--- config.mk ---
export PLATFORM = asap7
export DESIGN_NAME = control_unit
export DESIGN_NICKNAME = d
export VERILOG_FILES = /design/src/rtl/control_unit.sv
export SDC_FILE = /design/constraint.sdc
export NUM_CORES = 1
export LEC_CHECK = 0
export BUFFER_PORTS_ARGS = -buffer_cell BUFx2_ASAP7_75t_R
export CAP_MARGIN = 20
export CORE_MARGIN = 1.2
export CORE_UTILIZATION = 25
export CORNER = BC
export CTS_BUF_LIST = BUFx4_ASAP7_75t_R
export CTS_CLUSTER_SIZE = 30
export DETAILED_ROUTE_END_ITERATION = 16
export MAX_ROUTING_LAYER = M5
export PLACE_DENSITY = 0.57
export SLEW_MARGIN = 20
export SYNTH_ARGS = -nofsm -noshare
export SYNTH_HDL_FRONTEND = slang
export SYNTH_SLANG_ARGS = --single-unit
--- constraint.sdc ---
# times in ps, capacitances in fF
create_clock -name clk -period 227 [get_ports clk]
set_input_delay 11.35 -clock clk [delete_from_list [all_inputs] [get_ports clk]]
set_output_delay 11.35 -clock clk [all_outputs]
set_load 1 [all_outputs]
--- src/rtl/control_unit.sv ---
// Instruction-sequencing FSM for the RISC SPM processor: walks fetch/decode/execute
// and drives every datapath strobe combinationally from the current state and IR.
module control_unit (
    input  logic       clk,
    input  logic       rst,
    input  logic [7:0] instruction,
    input  logic       zero,
    output logic [3:0] alu_sel,
    output logic       load_r0,
    output logic       load_r1,
    output logic       load_r2,
    output logic       load_r3,
    output logic       load_pc,
    output logic       inc_pc,
    output logic       load_ir,
    output logic       load_add_r,
    output logic       load_reg_y,
    output logic       load_reg_z,
    output logic [2:0] sel_bus1,
    output logic [1:0] sel_bus2,
    output logic       write,
    output logic       halted
);

    typedef enum logic [3:0] {
        StIdle = 4'd0,
        StFet1 = 4'd1,
        StFet2 = 4'd2,
        StDec  = 4'd3,
        StEx1  = 4'd4,
        StRd1  = 4'd5,
        StRd2  = 4'd6,
        StWr1  = 4'd7,
        StWr2  = 4'd8,
        StBr1  = 4'd9,
        StBr2  = 4'd10,
        StHalt = 4'd11
    } state_e;

    localparam logic [3:0] OpNop = 4'h0;
    localparam logic [3:0] OpAdd = 4'h1;
    localparam logic [3:0] OpSub = 4'h2;
    localparam logic [3:0] OpAnd = 4'h3;
    localparam logic [3:0] OpNot = 4'h4;
    localparam logic [3:0] OpRd  = 4'h5;
    localparam logic [3:0] OpWr  = 4'h6;
    localparam logic [3:0] OpBr  = 4'h7;
    localparam logic [3:0] OpBrz = 4'h8;

    localparam logic [2:0] Bus1Pc   = 3'd4;
    localparam logic [1:0] Bus2Alu  = 2'd0;
    localparam logic [1:0] Bus2Bus1 = 2'd1;
    localparam logic [1:0] Bus2Mem  = 2'd2;

    state_e     state_q, state_d;
    logic [3:0] opcode;
    logic [1:0] src, dest;
    logic [3:0] dest_load;
    logic [3:0] load_r;

    assign opcode    = instruction[7:4];
    assign src       = instruction[3:2];
    assign dest      = instruction[1:0];
    assign dest_load = 4'b0001 << dest;

    assign load_r0 = load_r[0];
    assign load_r1 = load_r[1];
    assign load_r2 = load_r[2];
    assign load_r3 = load_r[3];

    always_ff @(posedge clk or posedge rst) begin
        if (rst) begin
            state_q <= StIdle;
        end else begin
            state_q <= state_d;
        end
    end

    always_comb begin
        state_d = state_q;
        case (state_q)
            StIdle: state_d = StFet1;
            StFet1: state_d = StFet2;
            StFet2: state_d = StDec;
            StDec: begin
                case (opcode)
                    OpNop:               state_d = StFet1;
                    OpAdd, OpSub, OpAnd: state_d = StEx1;
                    OpNot:               state_d = StFet1;
                    OpRd:                state_d = StRd1;
                    OpWr:                state_d = StWr1;
                    OpBr:                state_d = StBr1;
                    OpBrz:               state_d = zero ? StBr1 : StFet1;
                    default:             state_d = StHalt;
                endcase
            end
            StEx1:  state_d = StFet1;
            StRd1:  state_d = StRd2;
            StRd2:  state_d = StFet1;
            StWr1:  state_d = StWr2;
            StWr2:  state_d = StFet1;
            StBr1:  state_d = StBr2;
            StBr2:  state_d = StFet1;
            StHalt: state_d = StHalt;
            default: state_d = StIdle;
        endcase
    end

    always_comb begin
        alu_sel    = OpNop;
        load_r     = '0;
        load_pc    = 1'b0;
        inc_pc     = 1'b0;
        load_ir    = 1'b0;
        load_add_r = 1'b0;
        load_reg_y = 1'b0;
        load_reg_z = 1'b0;
        sel_bus1   = 3'd0;
        sel_bus2   = Bus2Alu;
        write      = 1'b0;
        halted     = 1'b0;
        case (state_q)
            StFet1: begin
                sel_bus1   = Bus1Pc;
                sel_bus2   = Bus2Bus1;
                load_add_r = 1'b1;
            end
            StFet2: begin
                sel_bus2 = Bus2Mem;
                load_ir  = 1'b1;
                inc_pc   = 1'b1;
            end
            StDec: begin
                case (opcode)
                    OpAdd, OpSub, OpAnd: begin
                        sel_bus1   = {1'b0, src};
                        sel_bus2   = Bus2Bus1;
                        load_reg_y = 1'b1;
                    end
                    OpNot: begin
                        alu_sel    = OpNot;
                        sel_bus1   = {1'b0, src};
                        sel_bus2   = Bus2Alu;
                        load_reg_z = 1'b1;
                        load_r     = dest_load;
                    end
                    OpRd, OpWr, OpBr: begin
                        sel_bus1   = Bus1Pc;
                        sel_bus2   = Bus2Bus1;
                        load_add_r = 1'b1;
                    end
                    OpBrz: begin
                        if (zero) begin
                            sel_bus1   = Bus1Pc;
                            sel_bus2   = Bus2Bus1;
                            load_add_r = 1'b1;
                        end else begin
                            // Not taken: step the PC past the branch-target byte.
                            inc_pc = 1'b1;
                        end
                    end
                    default: ;
                endcase
            end
            StEx1: begin
                alu_sel    = opcode;
                sel_bus1   = {1'b0, dest};
                sel_bus2   = Bus2Alu;
                load_reg_z = 1'b1;
                load_r     = dest_load;
            end
            StRd1, StWr1: begin
                sel_bus2   = Bus2Mem;
                load_add_r = 1'b1;
                inc_pc     = 1'b1;
            end
            StRd2: begin
                sel_bus2 = Bus2Mem;
                load_r   = dest_load;
            end
            StWr2: begin
                sel_bus1 = {1'b0, src};
                write    = 1'b1;
            end
            StBr1: begin
                sel_bus2   = Bus2Mem;
                load_add_r = 1'b1;
            end
            StBr2: begin
                sel_bus2 = Bus2Mem;
                load_pc  = 1'b1;
            end
            StHalt: halted = 1'b1;
            default: ;
        endcase
    end

endmodule

==> flow_summary.yaml, run 1 <==
routing:
  drt_iter0_markers: 0
  drc: 0
  drt-pass1-iter-count: 1
  drtAntennaViolNets: 0
  drt_wl_total_um: 235
  vias: 943
  routedWlPerCell_um: 1.433
  drt-vias-per-instance: 5.750
grt:
  grt-ovfl-total: 0
  grt_first_pass_wirelength_um: 367
  grt_start_max_net_pins: 13
  grtUsageTotal_pct: 5.241
  grt_pass1_vias: 812
layout:
  largest_reg_flops: 4
  reg.largest.list: "state_q x4"
  final_common_cell: "BUFx2"
  postLayoutCellArea_sq_um: 12.96
  diodes: 0
  fin_nets: 135
  final_cell_mix: "BUFx2 (33), AO21x1 (12), INVx1 (10), AND2x2 (10), AND3x1 (8)"
  layout-drive-gt1-share_pct: 56.56
  regMostFlops: "state_q"
  stdcell_count: 164
  area.growth.synth_to_final_pct: 42.92
  final_core_util_pct: 38.48
  fillCellCount: 194
yosys:
  synthDistinctLibCells: 27
  synth_area_sq_um: 9.069
  ys_warn_count: 1
  syn-mean-instance-area_sq_um: 0.1093
  synth_top_area_share_pct: 16.72
  synth_seq_area_share_pct: 16.72
  synth_cells: 83
  ys_ff_latch: 4
  synthTopCellsByArea: "DFFASRHQNx1 (17%), AO21x1 (12%), AND2x2 (9.6%)"
  yosysTopAreaCell: "DFFASRHQNx1"
power:
  p_comb_share_pct: 74.7
  p_per_area_nw_per_um2: 30470
  power.switching_mw: 0.1602
  leakagePower_nw: 7.699
  p_sw_share_pct: 40.57
  power.total_mw: 0.3949
  vdd_drop_max_v: 0.005290
  pwr-share-clk_pct: 10.5
  pwr-share-seq_pct: 14.7
  internal_power_mw: 0.2347
worst_setup_path:
  critPathRequiredTime_ps: 216
  crit_chain: "AND4x2 > AO32x1 > AND3x2 > BUFx2"
  worst_path_largest_cell_delay_ps: 68
  rr_startpoint: "state_q[2]"
  path_delay_family: "flip-flops"
  critPathBufInv: 1
  path_class: "reg -> out"
  endpoint_kind: "output port"
  cpMaxStageDelayCell: "DFFASRHQNx1"
  cp-start-kind: "flip-flop"
  r2r-end: "state_q[3]"
  reg2reg_slack_ps: 71
  worstPathMaxFanout: 10
  cp_data_arrival_time_ps: 205
  r2r_cells: 3
floorplanning:
  pin_count: 32
  die_y_um: 8.422
  core.rowCount: 21
  initial_core_util_pct: 26.93
  dieArea_sq_um: 70.93
  core-area_sq_um: 33.68
  die_x_um: 8.422
place:
  io_buffers: 31
  gp_congestion: 0.5148
  place_area_sq_um: 12.25
  dp_slack_ps: 37.59
  place_hpwl_um: 192.8
  dp.cells: 156
flow_run:
  drv_cap: 0
timing:
  setup_viol_count_final: 0
  fin_crit_sh_pct: 95.45
  slew_headroom_pct: 77.79
  fin_crit_ps: 216.7
  holdWs_ps: 4.255
  tightestPinTransition_ps: 71.08
  slew_viol_final: 0
  fin_ws_ps: 10.32
  skew_ps: 0.6051
  grt_setup_unrepaired: "no"
  fin_setup_tns_ps: 0
  hold_viol: 0
  clock.fmax_mhz: 4615
clock_network:
  clockRootBuffer: "BUFx4"
  post_cts_resized: 0
  cts_sinks: 4
  worstSkewPairLatency_ps: 33
  cts_tree: "done"
  clockBufferDepth: 2
  cts_buffers: 3
  clk_pin_slew_ps: 7
  htree_levels: 1
outcome:
  status: "completed"
worst_hold_path:
  hp-class: "in -> async"
layout make-up:
type                       instances  area (sq um)  share of cell area, %
timing repair buffer              38         2.843                  21.93
multi-input combinational         61         6.255                  48.26
tap                               42         1.225                  9.449
sequential                         4         1.516                  11.70
tie                                4        0.1750                  1.350
clock buffer                       3        0.3062                  2.362
inverter                          12        0.6415                  4.949
worst register-to-register path, stage by stage (launching register included):
cell and delay, ps:
DFFASRHQNx1 68, AND4x2 40, OA211x2 23, AO21x1 12
cell usage after synthesis:
library cell and number:
OA21x2 4, OR4x1 2, AND3x4 1, DFFASRHQNx1 4, AND3x1 8, AND4x1 1, AOI211x1 1, AND2x2 10
INVx5 2, AOI22x1 1, BUFx3 1, AO21x1 12, BUFx5 1, OR3x1 1, TIEHIx1 1, INVx1 10
NOR2x1 2, OA211x2 3, AO32x1 3, BUFx4f 1, AO22x1 3, OR5x1 1, XNOR2x2 1, AND4x2 2
AND3x2 4, BUFx6f 2, OR4x2 1
worst max path at each step:
stage | start | to | slack (ps) | cells after the start
floorplan | state_q[0] | load_r0 | 63 | 4
global placement | state_q[1] | load_r0 | 40 | 5
detailed placement | state_q[1] | load_r2 | 38 | 5
CTS | state_q[1] | load_r2 | 3 | 5
global route | state_q[2] | load_r0 | 7 | 4
finish | state_q[2] | load_r1 | 10 | 4
repair_timing:
action | in CTS | in global routing
hold buffers | 2 | 0
endpoints found under the setup margin | 0 | 4
hold endpoints to repair | 4 | 0
setup buffers | 0 | 3
per-layer routing:
metal / vias to the layer above / routed length, um / share of wire [%] / track usage, %
M1: 375 / - / - / -
M2: 478 / 101 / 43 / 9.612
M3: 74 / 97 / 41 / 6.517
M4: 16 / 21 / 8.9 / 1.431
M5: 0 / 15 / 6.4 / 2.365
M6: 0 / 0 / 0 / -
M7: - / 0 / 0 / -
logic make-up after synthesis:
logic type	count (synthesis)	share of synthesized area, %
AND/OR/NAND/NOR	33	35.53
AO/OA/AOI/OAI	27	31.67
buffers and inverters	17	13.83
flip-flops	4	16.72
XOR/XNOR	1	1.768
other	1	0.4823
power groups by stage:
stage / Sequential (mW) / Combinational [mW] / Clock (mW)
after floorplan: 0.0533 / 0.233 / 0
after global placement: 0.0697 / 0.270 / 0
after detailed placement: 0.0701 / 0.269 / 0
after CTS: 0.0697 / 0.270 / 0.0422
after global routing: 0.0592 / 0.310 / 0.0434
final: 0.0582 / 0.295 / 0.0416
(Power assumes the default switching activity.)
==> run 2: changes to the inputs <==
- CTS_BUF_LIST: BUFx4_ASAP7_75t_R -> default
- RECOVER_POWER: default -> 100
==> run 2 against run 1 <==
First-iteration DRC count rose by 7. Final cell count shrank 2.4%. Critical path depth grew 1. Die area unchanged. Via count down 7.0%. Worst setup slack improved by 0.051 ps. Utilization is 1.6 points lower. Maximum frequency about the same. Hold slack lost 4.1 ps. Combinational power shrank 11%. Cell area decreased by 4.3%. Sequential power is 20% higher. Largest cell class unchanged. Largest power group unchanged.
==> flow_summary.yaml, run 2 (synthesis gave the netlist of run 1 again) <==
clock_network:
  htree_levels: 1
  post_cts_resized: 0
  clk_pin_slew_ps: 7
  clockBufferDepth: 2
  cts_setup_buffers: 0
  worstSkewPairLatency_ps: 25
  cts_hold_buf: 1
  clockRootBuffer: "BUFx2"
  cts_buffers: 3
  cts_tree: "done"
  cts_sinks: 4
worst_setup_path:
  rr_startpoint: "state_q[1]"
  r2r-end: "state_q[3]"
  endpoint_kind: "output port"
  path_class: "reg -> out"
  cpMaxStageDelayCell: "DFFASRHQNx1"
  cp_data_arrival_time_ps: 205
  worstPathMaxFanout: 9
  cp-start-kind: "flip-flop"
  critPathRequiredTime_ps: 216
  r2r_cells: 4
  critPathBufInv: 2
  reg2reg_slack_ps: 63
  worst_path_largest_cell_delay_ps: 67
  crit_chain: "INVx5 > AND4x2 > AO32x1 > AND3x2 > BUFx2"
  path_delay_family: "flip-flops"
timing:
  slew_headroom_pct: 77.92
  clock.fmax_mhz: 4616
  setup_viol_count_final: 0
  holdWs_ps: 0.1878
  skew_ps: 1.026
  hold_viol: 0
  fin_setup_tns_ps: 0
  fin_crit_ps: 216.6
  grt_setup_unrepaired: "no"
  fin_crit_sh_pct: 95.43
  slew_viol_final: 0
  tightestPinTransition_ps: 70.65
floorplanning:
  core.rowCount: 21
  core-area_sq_um: 33.68
  dieArea_sq_um: 70.93
  pin_count: 32
  die_x_um: 8.422
  die_y_um: 8.422
  initial_core_util_pct: 26.93
routing:
  drt_wl_total_um: 225
  drt-pass1-iter-count: 3
  vias: 877
  drt_iter0_markers: 7
  drtAntennaViolNets: 0
  drc: 0
  routedWlPerCell_um: 1.406
  drt-vias-per-instance: 5.481
grt:
  grt-ovfl-total: 0
  grt_start_max_net_pins: 13
  grtUsageTotal_pct: 5.241
  grt_first_pass_wirelength_um: 367
  grt_pass1_vias: 812
layout:
  diodes: 0
  area.growth.synth_to_final_pct: 36.81
  fin_nets: 131
  layout-drive-gt1-share_pct: 54.24
  final_common_cell: "BUFx2"
  final_cell_mix: "BUFx2 (36), AO21x1 (12), INVx1 (10), AND2x2 (10), AND3x1 (8)"
  largest_reg_flops: 4
  reg.largest.list: "state_q x4"
  regMostFlops: "state_q"
flow_run:
  drv_cap: 0
place:
  gp_congestion: 0.5148
  io_buffers: 31
  place_hpwl_um: 192.8
outcome:
  status: "completed"
power:
  leakagePower_nw: 7.237
  vdd_drop_max_v: 0.004601
  p_per_area_nw_per_um2: 29090
worst_hold_path:
  hp-class: "in -> async"
-- run 2: worst max path at each step --
| stage | slack [ps] | endpoint | from | cells after the start |
|---|---|---|---|---|
| 4_1_cts | 11 | load_r2 | state_q[1] | 5 |
| 3_3_place_gp | 40 | load_r0 | state_q[1] | 5 |
| 5_1_grt | 5 | load_r0 | state_q[1] | 5 |
| 3_5_place_dp | 38 | load_r2 | state_q[1] | 5 |
| 2_1_floorplan | 63 | load_r0 | state_q[0] | 4 |
| 6_report | 10 | load_r1 | state_q[1] | 5 |
-- run 2: cell type report --
| class | count | area [sq um] |
|---|---|---|
| clock buffer | 3 | 0.2187 |
| fill | 199 | 21.27 |
| inverter | 12 | 0.6415 |
| multi-input combinational | 61 | 6.138 |
| sequential | 4 | 1.516 |
| tap | 42 | 1.225 |
| tie | 4 | 0.1750 |
| timing repair buffer | 34 | 2.493 |
-- run 2: worst register-to-register path: cells and delay by family, from the launching register on --
| family | cells | stage delay (ps) |
|---|---|---|
| flip-flops | 1 | 67 |
| AND/OR/NAND/NOR | 1 | 35 |
| AO/OA/AOI/OAI | 2 | 35 |
| buffers and inverters | 1 | 14 |
-- run 2: per-stage QoR --
step	cell area [sq um]	cells	utilization, %	setup slack [ps]	total power [mW]
global placement	12.25	156	36.36	39.84	0.3394
floorplan	9.200	86	-	63.45	0.2861
global route	12.41	160	36.84	4.986	0.3786
detailed placement	12.25	156	36.36	37.59	0.3392
finish	12.41	160	36.84	10.37	0.3610
CTS	12.54	160	37.23	10.57	0.3679
-- run 2: power breakdown --
| group | switching (mW) | internal (mW) | total, mW |
|---|---|---|---|
| clock network | 0.0104 | 0.0174 | 0.0278 |
| registers | 0.0263 | 0.0433 | 0.0696 |
| logic | 0.118 | 0.146 | 0.264 |
-- run 2: per-layer routing --
layer	global-route usage (%)	up-vias	routed length (um)
M3	6.517	55	92
M2	9.612	439	97
M7	-	-	0
M4	1.431	16	19
M5	2.365	0	16
M1	-	367	-
M6	-	0	0
==> run 3: changes to the inputs <==
- CORE_ASPECT_RATIO: default -> 2
- CORE_MARGIN: 1.2 -> default
==> run 3 against run 2 <==
Sequential power is 4.6% higher. First-iteration DRC count is 140% higher. Non-clock buffer count stayed put. Critical path depth stayed put. Cell area is 5.6% higher.
==> flow_summary.yaml, run 3 (synthesis gave the netlist of run 1 again) <==
outcome:
  status: "completed"
routing:
  drt_iter0_markers: 17
  drt-pass1-iter-count: 2
  drc: 0
  drt_wl_total_um: 239
  routedWlPerCell_um: 1.328
  drt-vias-per-instance: 4.839
  drtAntennaViolNets: 0
  vias: 871
grt:
  grtUsageTotal_pct: 6.365
  grt_start_max_net_pins: 13
  grt_first_pass_wirelength_um: 406
  grt_pass1_vias: 947
  grt-ovfl-total: 0
power:
  vdd_drop_max_v: 0.004914
  p_per_area_nw_per_um2: 28080
  power.total_mw: 0.3680
  leakagePower_nw: 7.346
timing:
  slew_viol_final: 0
  slew_headroom_pct: 77.38
  holdWs_ps: 0.6236
  tightestPinTransition_ps: 72.38
  fin_crit_ps: 219.4
  skew_ps: 0.7047
  fin_setup_tns_ps: 0
  clock.fmax_mhz: 4557
  grt_setup_unrepaired: "no"
  hold_viol: 0
  fin_crit_sh_pct: 96.67
  setup_viol_count_final: 0
layout:
  stdcell_count: 180
  diodes: 0
  largest_reg_flops: 4
  reg.largest.list: "state_q x4"
  final_common_cell: "BUFx2"
  regMostFlops: "state_q"
  fillCellCount: 207
  final_cell_mix: "BUFx2 (35), AO21x1 (12), INVx1 (10), AND2x2 (10), AND3x1 (8)"
  seq_area_sq_um: 1.516
  layout-drive-gt1-share_pct: 54.24
  multiInputGateArea_sq_um: 6.240
  area.growth.synth_to_final_pct: 44.53
  fin_nets: 131
clock_network:
  cts_tree: "done"
  cts_setup_buffers: 0
  cts_buffers: 3
  clk_pin_slew_ps: 7
  worstSkewPairLatency_ps: 25
  clockRootBuffer: "BUFx2"
  htree_levels: 1
  cts_sinks: 4
  clockBufferDepth: 2
flow_run:
  drv_cap: 0
floorplanning:
  die_y_um: 10.52
  initial_core_util_pct: 25.72
  dieArea_sq_um: 65.81
  core.rowCount: 31
  die_x_um: 6.258
  core-area_sq_um: 35.25
  pin_count: 32
worst_setup_path:
  endpoint_kind: "output port"
  cp_data_arrival_time_ps: 208
  worstPathMaxFanout: 9
  critPathRequiredTime_ps: 216
  path_class: "reg -> out"
  cp-start-kind: "flip-flop"
place:
  dp.cells: 176
  place_hpwl_um: 210.1
  gp_congestion: 0.6258
  io_buffers: 31
worst_hold_path:
  hp-class: "in -> async"
## run 3: cell types whose count changed in the layout (fill, tap and decap cells not counted)
cell    delta
BUFx3      +1
AND3x4     +1
AND3x2     -1
BUFx2      -1
## run 3: metrics by stage
step	util (%)	instance area, sq um	worst slack (ps)
after floorplan	-	9.200	63.45
after global placement	36.39	12.83	38.22
after detailed placement	36.39	12.83	35.60
after CTS	37.22	13.12	8.392
after global routing	37.18	13.11	1.548
final	37.18	13.11	7.565
## run 3: power breakdown
part           internal [mW]  switching [mW]  leakage, nW  total (mW)
sequential            0.0433          0.0295        0.456      0.0728
combinational          0.148           0.119         6.76       0.267
clock                 0.0174          0.0105        0.130      0.0279
## run 3: worst paths after layout
kind | start | endpoint | slack, ps | cells after the start
worst min register to register | state_q[0] | state_q[3] | 61 | 2
worst max register to register | state_q[1] | state_q[3] | 61 | 4
worst min-delay path | rst | state_q[2] | 0.6 | 3
min in group clk | instruction[7] | state_q[2] | 23 | 3
max in group asynchronous | rst | state_q[0] | 217 | 3
worst max-delay path | state_q[1] | load_r2 | 8 | 5
## run 3: layout make-up
type / instances / area share [%]
timing repair buffer: 34 / 19.13
inverter: 12 / 4.894
tap: 62 / 13.79
tie: 4 / 1.335
sequential: 4 / 11.57
clock buffer: 3 / 1.669
multi-input combinational: 61 / 47.61
## run 3: critical path, stage by stage (launching register included)
cell         delay, ps
DFFASRHQNx1         68
INVx5               13
AND4x2              35
AO32x1              30
AND3x2              22
BUFx2               13
## run 3: repair_timing
action,in CTS,in global routing
hold buffers,1,0
endpoints found under the hold margin,4,0
resized for setup,0,0
## run 3: metal layers
| metal | track usage (%) | vias to the layer above | wire, um | share of wire [%] |
|---|---|---|---|---|
| M1 | - | 367 | - | - |
| M2 | 7.975 | 441 | 70 | 29 |
| M3 | 11.09 | 50 | 137 | 57 |
| M4 | 2.415 | 13 | 20 | 8.4 |
| M5 | 1.955 | 0 | 10 | 4.2 |
| M6 | - | 0 | 0 | 0 |
| M7 | - | - | 0 | 0 |
